### config.mk
export PLATFORM = ihp-sg13g2
export DESIGN_NAME = fetch_decode
export DESIGN_NICKNAME = d
export VERILOG_FILES = /design/src/rtl/cpu_isa_pkg.sv /design/src/rtl/fetch_decode.sv
export SDC_FILE = /design/constraint.sdc
export NUM_CORES = 1
export LEC_CHECK = 0
export ABC_AREA = 1
export BUFFER_PORTS_ARGS = -buffer_cell sg13g2_buf_2
export CORE_AREA = 18 18 81 84
export CTS_CLUSTER_DIAMETER = 30
export DETAILED_ROUTE_END_ITERATION = 7
export DIE_AREA = 0 0 99 102
export GPL_TIMING_DRIVEN = 0
export SYNTH_ARGS = -nofsm -noshare
export SYNTH_HDL_FRONTEND = slang
export SYNTH_SLANG_ARGS = --single-unit
### constraint.sdc
create_clock -name clk -period 1.1 [get_ports clk]
set_input_delay 0.22 -clock clk [delete_from_list [all_inputs] [get_ports clk]]
set_output_delay 0.22 -clock clk [all_outputs]
set_load 0.03 [all_outputs]
### src/rtl/cpu_isa_pkg.sv
// Shared ISA definitions for the mini CPU: opcodes, instruction field positions and fetch states.
package cpu_isa_pkg;

  localparam logic [1:0] OP_MOV  = 2'b00;
  localparam logic [1:0] OP_ADD  = 2'b01;
  localparam logic [1:0] OP_SUB  = 2'b10;
  localparam logic [1:0] OP_HALT = 2'b11;

  localparam int unsigned OP_MSB  = 7;
  localparam int unsigned OP_LSB  = 6;
  localparam int unsigned RD_MSB  = 5;
  localparam int unsigned RD_LSB  = 4;
  localparam int unsigned RS_MSB  = 1;
  localparam int unsigned RS_LSB  = 0;
  localparam int unsigned IMM_MSB = 3;
  localparam int unsigned IMM_LSB = 0;

  typedef enum logic [1:0] {
    StIdle   = 2'b00,
    StRun    = 2'b01,
    StHalted = 2'b10
  } fetch_state_e;

  typedef struct packed {
    logic [1:0] op;
    logic [1:0] rd;
    logic [1:0] rs;
    logic [3:0] imm;
  } dec_t;

  // Pure field split; rs and imm are extracted for every opcode.
  function automatic dec_t decode(input logic [7:0] instr);
    dec_t d;
    d.op  = instr[OP_MSB:OP_LSB];
    d.rd  = instr[RD_MSB:RD_LSB];
    d.rs  = instr[RS_MSB:RS_LSB];
    d.imm = instr[IMM_MSB:IMM_LSB];
    return d;
  endfunction

  function automatic logic is_alu(input logic [1:0] op);
    return (op == OP_ADD) || (op == OP_SUB);
  endfunction

endpackage

### src/rtl/fetch_decode.sv
// Fetch/decode sequencer: walks the PC, splits instructions and hands them over valid/ready.
// Optional retired-instruction counter enabled by defining FETCH_PERF_EN.
module fetch_decode
  import cpu_isa_pkg::*;
(
  input  logic       clk,
  input  logic       rst,
  input  logic       start,
  output logic [3:0] pc,
  input  logic [7:0] instr,
  output logic       dec_valid,
  input  logic       dec_ready,
  output logic [1:0] dec_op,
  output logic [1:0] dec_rd,
  output logic [1:0] dec_rs,
  output logic [3:0] dec_imm,
  output logic       busy,
`ifdef FETCH_PERF_EN
  output logic       halted,
  output logic [7:0] retired_cnt
`else
  output logic       halted
`endif
);

  fetch_state_e state_q, state_d;
  logic [3:0]   pc_q, pc_d;
  logic         valid_q, valid_d;
  dec_t         dec_q, dec_d;
  dec_t         fetched;
  logic         load;
  logic         start_accept;

  assign fetched      = decode(instr);
  assign load         = (state_q == StRun) && (!valid_q || dec_ready);
  assign start_accept = start && (state_q != StRun);

  always_comb begin
    state_d = state_q;
    pc_d    = pc_q;
    valid_d = valid_q;
    dec_d   = dec_q;
    unique case (state_q)
      StIdle, StHalted: begin
        if (start) begin
          state_d = StRun;
          pc_d    = 4'd0;
          valid_d = 1'b0;
        end
      end
      StRun: begin
        if (load) begin
          if (fetched.op == OP_HALT) begin
            // Held instruction (if any) is accepted this cycle; PC parks on the HALT.
            state_d = StHalted;
            valid_d = 1'b0;
          end else begin
            dec_d   = fetched;
            valid_d = 1'b1;
            pc_d    = pc_q + 4'd1;
          end
        end
      end
      default: state_d = StIdle;
    endcase
  end

  always_ff @(posedge clk or posedge rst) begin
    if (rst) begin
      state_q <= StIdle;
      pc_q    <= 4'd0;
      valid_q <= 1'b0;
      dec_q   <= '0;
    end else begin
      state_q <= state_d;
      pc_q    <= pc_d;
      valid_q <= valid_d;
      dec_q   <= dec_d;
    end
  end

  assign pc        = pc_q;
  assign dec_valid = valid_q;
  assign dec_op    = dec_q.op;
  assign dec_rd    = dec_q.rd;
  assign dec_rs    = dec_q.rs;
  assign dec_imm   = dec_q.imm;
  assign busy      = (state_q == StRun);
  assign halted    = (state_q == StHalted);

`ifdef FETCH_PERF_EN
  logic [7:0] retired_q;

  always_ff @(posedge clk or posedge rst) begin
    if (rst) begin
      retired_q <= 8'd0;
    end else if (start_accept) begin
      retired_q <= 8'd0;
    end else if (valid_q && dec_ready) begin
      retired_q <= retired_q + 8'd1;
    end
  end

  assign retired_cnt = retired_q;
`else
  logic unused_start_accept;
  assign unused_start_accept = start_accept;
`endif

endmodule

* Word-level counts from Yosys, hierarchy flattened
Index checks and enable logic that the tools add are counted.
Widths: inputs -> output; s select.
** Word-level totals
- Register bits after elaboration :: 17
- Input port bits :: 12
- Output and inout port bits :: 17
** Cells by class
- Reductions and logical operators :: 10
- Bitwise gates (word level) :: 1
- Equality and inequality tests :: 7
- Mux-type cells :: 12
- Add/subtract/negate cells :: 1
** Operator list (number)
- $mux 4 :: 3
- $reduce_and 3->1 :: 3
- $pmux 4 s2 :: 1
- $mux 2 :: 3
- $add 4x1->4 const B :: 1
- $eq 2x2->1 const B :: 2
- $ne 2x1->1 const B :: 2
- $ne 2x2->1 const B :: 2
- $pmux 2 s2 :: 1
- $reduce_and 4->1 :: 1
- $mux 1 :: 3
- $eq 2x1->1 const B :: 1
- $logic_not 2->1 :: 1
- $pmux 1 s2 :: 1
- $reduce_bool 2->1 :: 1
- $reduce_or 2->1 :: 1
- $logic_and 1x1->1 :: 1
- $logic_not 1->1 :: 1
- $logic_or 1x1->1 :: 1
- $not 1->1 :: 1

* Logic depth before layout (Yosys ltp)
Gate-level depths: netlist (run 1).
- Word-level depth :: 5
- Gate-level depth with buffers :: 8

* Least setup slack after synthesis (run 1)
No wires, ideal clock.
- Kind :: register to register
- From :: register state_q[0]
- To :: register dec_q (netlist bit dec_imm[1])
- Arrival time :: 825 ps
- Setup slack :: 148 ps
- Stages on the path, launching flop included :: 8
- Buffers on the path :: 1
- Cell sequence :: dfrbpq_1 inv_4 nor2_2 nand2_2 nor2b_2 buf_8 nand2_2 o21ai_1
** Between the ends
- Cells in the longest elaborated chain, start to end :: 3
** RTL lines
- from (decl) :: line fetch_decode.sv:26 : fetch_state_e state_q, state_d;
- from (signal assigned) :: line fetch_decode.sv:70 : state_q <= StIdle;
- from (signal assigned) :: line fetch_decode.sv:75 : state_q <= state_d;
- $eq 2x1->1 (*)
- net busy :: line fetch_decode.sv:17 : output logic busy,
- $logic_and 1x1->1 :: line fetch_decode.sv:35 : assign load = (state_q == StRun) && (!valid_q || dec_ready);
- $reduce_and 3->1 (no source line) (*)
- to (signal assigned) :: line fetch_decode.sv:73 : dec_q <= '0;
- to (signal assigned) :: line fetch_decode.sv:78 : dec_q <= dec_d;
- to (decl) :: line fetch_decode.sv:29 : dec_t dec_q, dec_d;
The timed path passes the listed nets; every way through them passes the cells marked *.
A chain may end at the register's enable or synchronous reset.

* Worst setup path after layout (run 1)
- From :: register state_q[0]
- To :: register dec_q (netlist bit dec_imm[1])
** Between the ends
- Cells in the longest elaborated chain, start to end :: 3
** RTL lines (line)
- $eq 2x1->1 (*) :: fetch_decode.sv:35, fetch_decode.sv:43
- $logic_and 1x1->1 :: fetch_decode.sv:35
- $reduce_and 3->1 (no source line) (*)
Every way passes the cells marked *; elsewhere a longest branch is shown, timed or not.

==> key figures, run 1 <==
Floorplan
  – N_taps: 0
  – Row count: 17
  – Die area: 10,100 um2
  – Die Y-Extent: 102 um
  – Starting Density: 0.3326
  – IO Pins: 29
  – Die W: 99 um
  – Core area: 4010 um2

Synth
  – Post-synthesis sequential area ratio: 0.5510
  – Avg Cell Area, Syn: 15.15 um2
  – Synth Cell Area: about 1300 um2
  – Synthesized flop and latch total: 15
  – Warnings, synthesis: 1
  – Netlist cell types: 15
  – Synth Net Count: 100
  – Post-Syn Instances: 88

STA
  – Setup Viol. Count Final: 0
  – Worst hold margin: 0.2033 ns
  – Relative slew slack: 0.9060
  – Max-fanout violation count: 0
  – FMAX: ~0.99 GHz
  – Crit share post-route: 0.9163
  – Worst Tran Pin Value: 0.2356 ns
  – RSZ-0062 raised after global routing: false
  – Final worst setup slack: 0.09211 ns
  – Final Hold Viols: 0
  – Crit path time final: 1.008 ns
  – Clk_skew: approximately 0.0047 ns
  – Final Max Tran Viols: 0

Cells and area
  – Most frequent cells in the layout: buf_2, nand2_1, inv_1
  – Fraction of layout cells with a size suffix above 1: 0.3465
  – Filler cells: 273
  – Non-filler cells, final: around 130
  – ANT cells: 0
  – Area Overhead vs Synth: 25.85%
  – Layout Utilization: 0.4186
  – Most common cell after layout, fill and taps aside: buf_2
  – Number of nets in the layout: 140

Clocking
  – Clock slew at reported path FFs: 0.05 ns
  – CTS Buf Count: 5
  – CTS tree: done
  – CTS Sinks: 15
  – Cts hold-fix bufs: 0
  – Max clock buf depth: 2
  – Root Buffer: buf_2
  – Clk Latency, worst-skew pair: 0.18 ns
  – CTS H-Tree Depth: 2

Flow run
  – Max cap viols: 0

Drt
  – DR DRC count: 0
  – Initial DRC count: 23
  – Via count: 631
  – Antenna-violating nets left: 0
  – Routed WL: 2681 um
  – DR WL/cell: 21.11 um
  – First-pass DRT Iterations: 3
  – Via density: 4.969

Power
  – Static leakage: around 150 nW
  – Power Total: 2.400 mW
  – Power Density: 1430 nW/um2
  – Max VDD drop: 4214 uV

Global routing
  – GRT overflow: 0
  – Initial antenna violation count: 0
  – Largest net degree at the start of global routing: 9
  – First-pass GRT wire length: around 4300 um
  – Gr usage total: 0.04015
  – Vias in the first global route: between 700 and 800

Run status
  – Run status: completed

Setup path
  – Buf+Inv Stages, Crit Path: 3
  – Setup crit start kind: register
  – CP max stage cell: dfrbpq_2
  – Crit-path most repeated cell: nand2_2
  – WP data required: 1.14 ns
  – CP arrival: between 1 and 1.5 ns
  – CP max FO: 8
  – CP cell instances: inv_4, nor2_2, nand2_2, nor2b_2, buf_8, buf_2, nand2_2, o21ai_1
  – Crit path max-delay family: simple AND/OR/NAND/NOR gates
  – Max incr delay on CP: 0.21 ns
  – WS Path Type: register to register
  – Critical path capture point type: register

Placement
  – Pre-CTS WS: -0.09914 ns
  – GP Congestion: 0.4708
  – Placed wire-length estimate: ~2100 um
  – Port Buffers: 28
  – Inst Count DP: ~120

Hold path
  – Hold Path Class: input port to register
==> area by class of cell <==
type	count	area [um2]	area share
multi-input combinational	54	468.1	0.2789
clock buffer	5	45.36	0.02703
sequential	15	736.6	0.4389
inverter	16	92.53	0.05514
buffer	3	38.10	0.02270
timing repair buffer	33	292.1	0.1741
clock inverter	1	5.443	0.003243
==> state kept, by name (all words and copies together), names as in the netlist <==
| signal | count |
|---|---|
| dec_op | 2 |
| pc | 4 |
| dec_rd | 2 |
| dec_rs | 1 |
| dec_imm | 3 |
| dec_valid | 1 |
| state_q | 2 |
==> report_power, final <==
group	total (mW)	switching (mW)	internal (mW)
registers	1.19	0.111	1.08
clock network	0.212	0.119	0.0924
logic	0.998	0.628	0.370
==> routing by layer <==
layer	track usage	wire [um]
Metal5	0	0
Metal4	0	21
Metal3	0.06317	1130
Metal2	0.1011	1529
==> cell families after synthesis <==
logic type,synth area share
flip-flops,0.5510
AO/OA/AOI/OAI,0.09524
AND/OR/NAND/NOR,0.2340
XOR/XNOR,0.02177
buffers and inverters,0.09796
==> stage by stage <==
stage	cell area [um2]	TNS (ns)
2_1_floorplan	1334	0
3_3_place_gp	1588	0
3_5_place_dp	1609	-0.4150
4_1_cts	1669	0
5_1_grt	1678	0
6_report	1678	0
==> path summary, 6_finish.rpt <==
kind	startpoint	end	slack (ns)	cells past startpoint
setup / recovery	state_q[0]	dec_imm[1]	0.09	8
max in group asynchronous	rst	dec_imm[1]	0.56	3
setup reg to reg	state_q[0]	dec_imm[1]	0.09	8
hold / removal	instr[5]	dec_rd[1]	0.20	3
hold reg to reg	dec_op[1]	dec_op[1]	0.29	2
min in group asynchronous	rst	dec_rd[0]	0.48	3
==> cells in the mapped netlist <==
cell type   n  area, um2
nor2b_2     1      12.70
nand2_1    19      137.9
xnor2_1     2      29.03
nand2b_1    3      27.22
buf_1       2      14.52
nor2_2      1      10.89
nor2_1      7      50.80
nand3_1     2      18.14
buf_8       1      23.59
a21oi_1     6      54.43
inv_4       1      10.89
o21ai_1     8      72.58
dfrbpq_1   15      734.8
inv_1      15      81.65
nand2_2     5      54.43
==> what timing repair did <==
action                                 CTS  global route
pin swaps                                0             1
endpoints found under the hold margin    0             0
gates resized for setup                  1             1
setup endpoints to repair                5             5
setup buffers                            1             1
==> tightest hold or removal path, cell delays in order <==
cell and delay (ns):
buf_2 0.06, nand2_2 0.03, o21ai_1 0.04
No activity file was read; power rests on OpenSTA's default activity.
==> run 2: changes to the inputs <==
Settings changed: CELL_PAD_IN_SITES_DETAIL_PLACEMENT from default to 1, CELL_PAD_IN_SITES_GLOBAL_PLACEMENT from default to 2, CORE_AREA 18 18 81 84 to default, CORE_UTILIZATION from default to 32, DIE_AREA 0 0 99 102 to default, PLACE_DENSITY_LB_ADDON from default to 0.1.
Clock period 1.1 ns to 1.3 ns, I/O delays scaled along.
==> key figures, run 2 (synthesis gave the netlist of run 1 again) <==
Drt
  – Initial DRC count: 35
  – DR DRC count: 0
  – Metal2 Wirelength: 1477 um
  – Metal4 WL: 18 um
  – Routed WL: 2760 um
  – Top Layer Used: Metal4
  – DR WL Metal3: approximately 1300 um
  – First-pass DRT Iterations: 4
  – Via density: 4.904
  – DR WL/cell: 22.08 um
  – Antenna-violating nets left: 0
  – Via count: 613

Setup path
  – CP arrival: 1.17 ns
  – Critical path capture point type: register
  – WP data required: 1.35 ns
  – CP max FO: 8
  – Worst reg2reg path depth: 8
  – WS Path Type: register to register
  – Setup crit start kind: register

Clocking
  – Post-CTS setup buffer count: 0
  – Max clock buf depth: 2
  – CTS Buf Count: 5
  – CTS Sinks: 15
  – Clock slew at reported path FFs: roughly 0.050 ns
  – Clk Latency, worst-skew pair: 0.18 ns
  – CTS H-Tree Depth: 2
  – Root Buffer: buf_2
  – CTS tree: done

Power
  – Comb power frac: 0.410
  – Max VDD drop: slightly below 8000 uV
  – Sw Ratio: 0.3578
  – Power Density: 1210 nW/um2
  – Sequential Power Share: 0.499
  – Static leakage: 133.1 nW
  – Clock network power share: 0.091
  – P_sw: 719.7 uW
  – Pint: 1.292 mW

Run status
  – Run status: completed

Global routing
  – Gr usage total: 0.04281
  – Initial antenna violation count: 0
  – Largest net degree at the start of global routing: 9
  – GRT overflow: 0
  – Vias in the first global route: 720
  – First-pass GRT wire length: 4255 um

Hold path
  – Hold Path Class: input port to register
  – Hold path depth: 3

Floorplan
  – Die Y-Extent: 99.56 um
  – Die W: ~100 um
  – Starting Density: 0.3454
  – IO Pins: 29
  – Core area: 3861 um2
  – Die area: 9911 um2
  – Row count: 16
  – N_taps: 0

STA
  – Setup Viol. Count Final: 0
  – RSZ-0062 raised after global routing: false
  – Worst Tran Pin Value: 0.2347 ns
  – Crit share post-route: 0.8579
  – Final Max Tran Viols: 0
  – Relative slew slack: 0.9064
  – Clk_skew: 0.005756 ns
  – Crit path time final: approximately 1.1 ns
  – FMAX: between 0.8 and 0.9 GHz
  – Final TNS setup: 0 ns
  – Max-fanout violation count: 0
  – Final Hold Viols: 0

Cells and area
  – Fraction of layout cells with a size suffix above 1: 0.3440
  – Final instance area: 1662 um2
  – Most common cell after layout, fill and taps aside: buf_2
  – Area Overhead vs Synth: 24.63%
  – Most frequent cells in the layout: buf_2, nand2_1, inv_1
  – Number of nets in the layout: 138
  – ANT cells: 0
  – Max reg flops: 4
  – Filler cells: 292

Placement
  – GP Congestion: 0.4673
  – Placed cell area: 1609 um2
  – Port Buffers: 28
  – Placed wire-length estimate: ~2200 um

Flow run
  – Max cap viols: 0
## run 2: power by group through the flow
stage                     clock [mW]  combinational, mW  sequential, mW
after detailed placement           0              0.843            1.01
after global placement             0              0.821            1.01
after floorplan                    0              0.397            1.16
after CTS                      0.191              0.843            1.01
after global routing           0.210              0.908            1.02
final                          0.183              0.825            1.00
## run 2: per-stage QoR
stage	util	power, mW	setup WS (ns)	hold WS [ns]	std cells
2_1_floorplan	-	1.560	0.3482	0.2868	88
3_3_place_gp	0.4112	1.826	0.3192	0.2808	116
3_5_place_dp	0.4168	1.857	0.08034	0.2836	119
4_1_cts	0.4300	2.041	0.08289	0.2258	125
5_1_grt	0.4305	2.141	0.05501	0.2095	125
6_report	0.4305	2.011	0.1847	0.2356	125
## run 2: area by class of cell
type | instances | area, um2 | share of cell area
clock buffers | 5 | 45.36 | 0.02729
flip-flops and latches | 15 | 734.8 | 0.4421
multi-input cells | 54 | 468.1 | 0.2817
plain buffers | 3 | 38.10 | 0.02293
repair buffers | 31 | 277.6 | 0.1670
clock inverters | 1 | 5.443 | 0.003275
inverters | 16 | 92.53 | 0.05568
## run 2: what timing repair did
action                     CTS  global route
hold buffers                 0             0
setup endpoints to repair    0             4
gates resized for setup      0             1
## run 2: worst paths after layout
path                            start    endpoint  slack, ns
max reg2reg                state_q[0]  dec_imm[1]       0.18
min                          instr[3]  dec_imm[3]       0.24
min reg2reg                 dec_op[1]   dec_op[1]       0.29
max in group asynchronous         rst  dec_imm[1]       0.47
max                        state_q[0]  dec_imm[1]       0.18
min in group asynchronous         rst  state_q[1]       0.53
## run 2: metal layers
layer	GRT usage	vias up
Metal1	-	352
Metal2	0.1071	259
Metal3	0.06868	2
Metal4	0	0
Metal5	0	-
## run 2: critical path: stages, from the launching register on
cell and delay [ns]:
dfrbpq_1 0.23, inv_4 0.04, nor2_2 0.11, nand2_2 0.11, nor2b_2 0.15, buf_8 0.12
buf_2 0.13, nand2_2 0.06, o21ai_1 0.04
==> run 3: changes to the inputs <==
Settings changed: RECOVER_POWER from default to 50.
==> key figures, run 3 (synthesis gave the netlist of run 1 again) <==
Floorplan
  – Starting Density: 0.3454
  – N_taps: 0
  – Die area: 9911 um2
  – Die W: 99.56 um
  – Row count: 16
  – Die Y-Extent: roughly 100 um
  – Core area: 3861 um2
  – IO Pins: 29

Cells and area
  – Filler cells: 293
  – Number of nets in the layout: 138
  – Seq. cell area: 734.8 um2
  – Final instance area: ~1600 um2
  – Fraction of layout cells with a size suffix above 1: 0.2320
  – Layout Utilization: 0.4239
  – Most frequent cells in the layout: buf_2, nand2_1, buf_1
  – Max reg flops: 4
  – Area of the multi-input gates: 468.1 um2
  – Non-filler cells, final: 125
  – Most common cell after layout, fill and taps aside: buf_2
  – Area Overhead vs Synth: 22.72%
  – ANT cells: 0

Clocking
  – Cts repair resizes: 0
  – CTS tree: done
  – CTS H-Tree Depth: 2
  – Max clock buf depth: 2
  – Clock slew at reported path FFs: 0.05 ns
  – CTS Sinks: 15
  – Post-CTS setup buffer count: 0
  – Root Buffer: buf_2
  – CTS Buf Count: 5
  – Clk Latency, worst-skew pair: ~0.18 ns
  – Cts hold-fix bufs: 0

Drt
  – Metal2 Wirelength: around 1500 um
  – Via density: about 4.9
  – DR WL/cell: 21.89 um
  – DR DRC count: 0
  – Routed WL: ~2700 um
  – Antenna-violating nets left: 0
  – Initial DRC count: 37
  – DR WL Metal3: 1235 um
  – Via count: 608
  – First-pass DRT Iterations: 4
  – Metal4 WL: 19 um

STA
  – Setup Viol. Count Final: 0
  – Final Max Tran Viols: 0
  – Final TNS setup: 0 ns
  – RSZ-0062 raised after global routing: false
  – Clk_skew: 0.004921 ns
  – Worst hold margin: 0.2355 ns
  – Crit share post-route: 0.8571
  – FMAX: ~0.9 GHz
  – Max-fanout violation count: 0
  – Worst Tran Pin Value: between 0.2 and 0.25 ns
  – Final Hold Viols: 0
  – Crit path time final: 1.114 ns
  – Relative slew slack: 0.9057

Setup path
  – CP arrival: 1.17 ns
  – CP max FO: 8
  – Critical path capture point type: register
  – WS Path Type: register to register
  – WP data required: around 1.4 ns
  – Setup crit start kind: register

Flow run
  – Max cap viols: 0

Global routing
  – Initial antenna violation count: 0
  – First-pass GRT wire length: 4255 um
  – Largest net degree at the start of global routing: 9
  – Gr usage total: 0.04281
  – GRT overflow: 0
  – Vias in the first global route: 720

Placement
  – Port Buffers: 28
  – Placed cell area: 1609 um2
  – Inst Count DP: 119
  – Placed wire-length estimate: 2245 um
  – GP Congestion: 0.4673

Run status
  – Run status: completed

Power
  – Static leakage: 133.6 nW
  – Power Density: 1201 nW/um2
  – Max VDD drop: 7562 uV

Hold path
  – Hold Path Class: input port to register
## run 3: routing by layer
| layer | vias up | share of wire | track usage |
|---|---|---|---|
| Metal1 | 352 | - | - |
| Metal2 | 252 | 0.54 | 0.1071 |
| Metal3 | 4 | 0.45 | 0.06868 |
| Metal4 | 0 | 0.0069 | 0 |
| Metal5 | - | 0 | 0 |
## run 3: worst paths after layout
| kind | cells past startpoint | from | end | slack (ns) |
|---|---|---|---|---|
| setup / recovery | 8 | state_q[0] | dec_imm[1] | 0.19 |
| hold / removal | 3 | instr[3] | dec_imm[3] | 0.24 |
| setup reg to reg | 8 | state_q[0] | dec_imm[1] | 0.19 |
| hold reg to reg | 2 | dec_op[1] | dec_op[1] | 0.29 |
| max in group asynchronous | 4 | rst | dec_imm[1] | 0.47 |
| min in group asynchronous | 3 | rst | pc[2] | 0.53 |
## run 3: layout make-up
cell class / instances / share of cell area
Sequential cell: 15 / 0.4490
Multi-Input combinational cell: 54 / 0.2860
Timing Repair Buffer: 31 / 0.1541
Inverter: 16 / 0.05654
Clock buffer: 5 / 0.02772
Buffer: 3 / 0.02328
Clock inverter: 1 / 0.003326
## run 3: where the power goes
| part | switching [mW] | internal [mW] |
|---|---|---|
| Clock | 0.104 | 0.0782 |
| Combinational | 0.520 | 0.263 |
| Sequential | 0.0897 | 0.910 |
## run 3: worst max-delay path, cell delays in order, from the launching register on
cell	delay, ns
dfrbpq_1	0.23
inv_4	0.04
nor2_2	0.11
nand2_2	0.11
nor2b_2	0.15
buf_8	0.12
buf_2	0.13
nand2_2	0.06
o21ai_1	0.04
## run 3: per-stage QoR
step / setup slack [ns] / total power, mW
5_1_grt: 0.05501 / 2.098
4_1_cts: 0.08289 / 2.041
3_5_place_dp: 0.08034 / 1.857
2_1_floorplan: 0.3482 / 1.560
6_report: 0.1858 / 1.965
3_3_place_gp: 0.3192 / 1.826
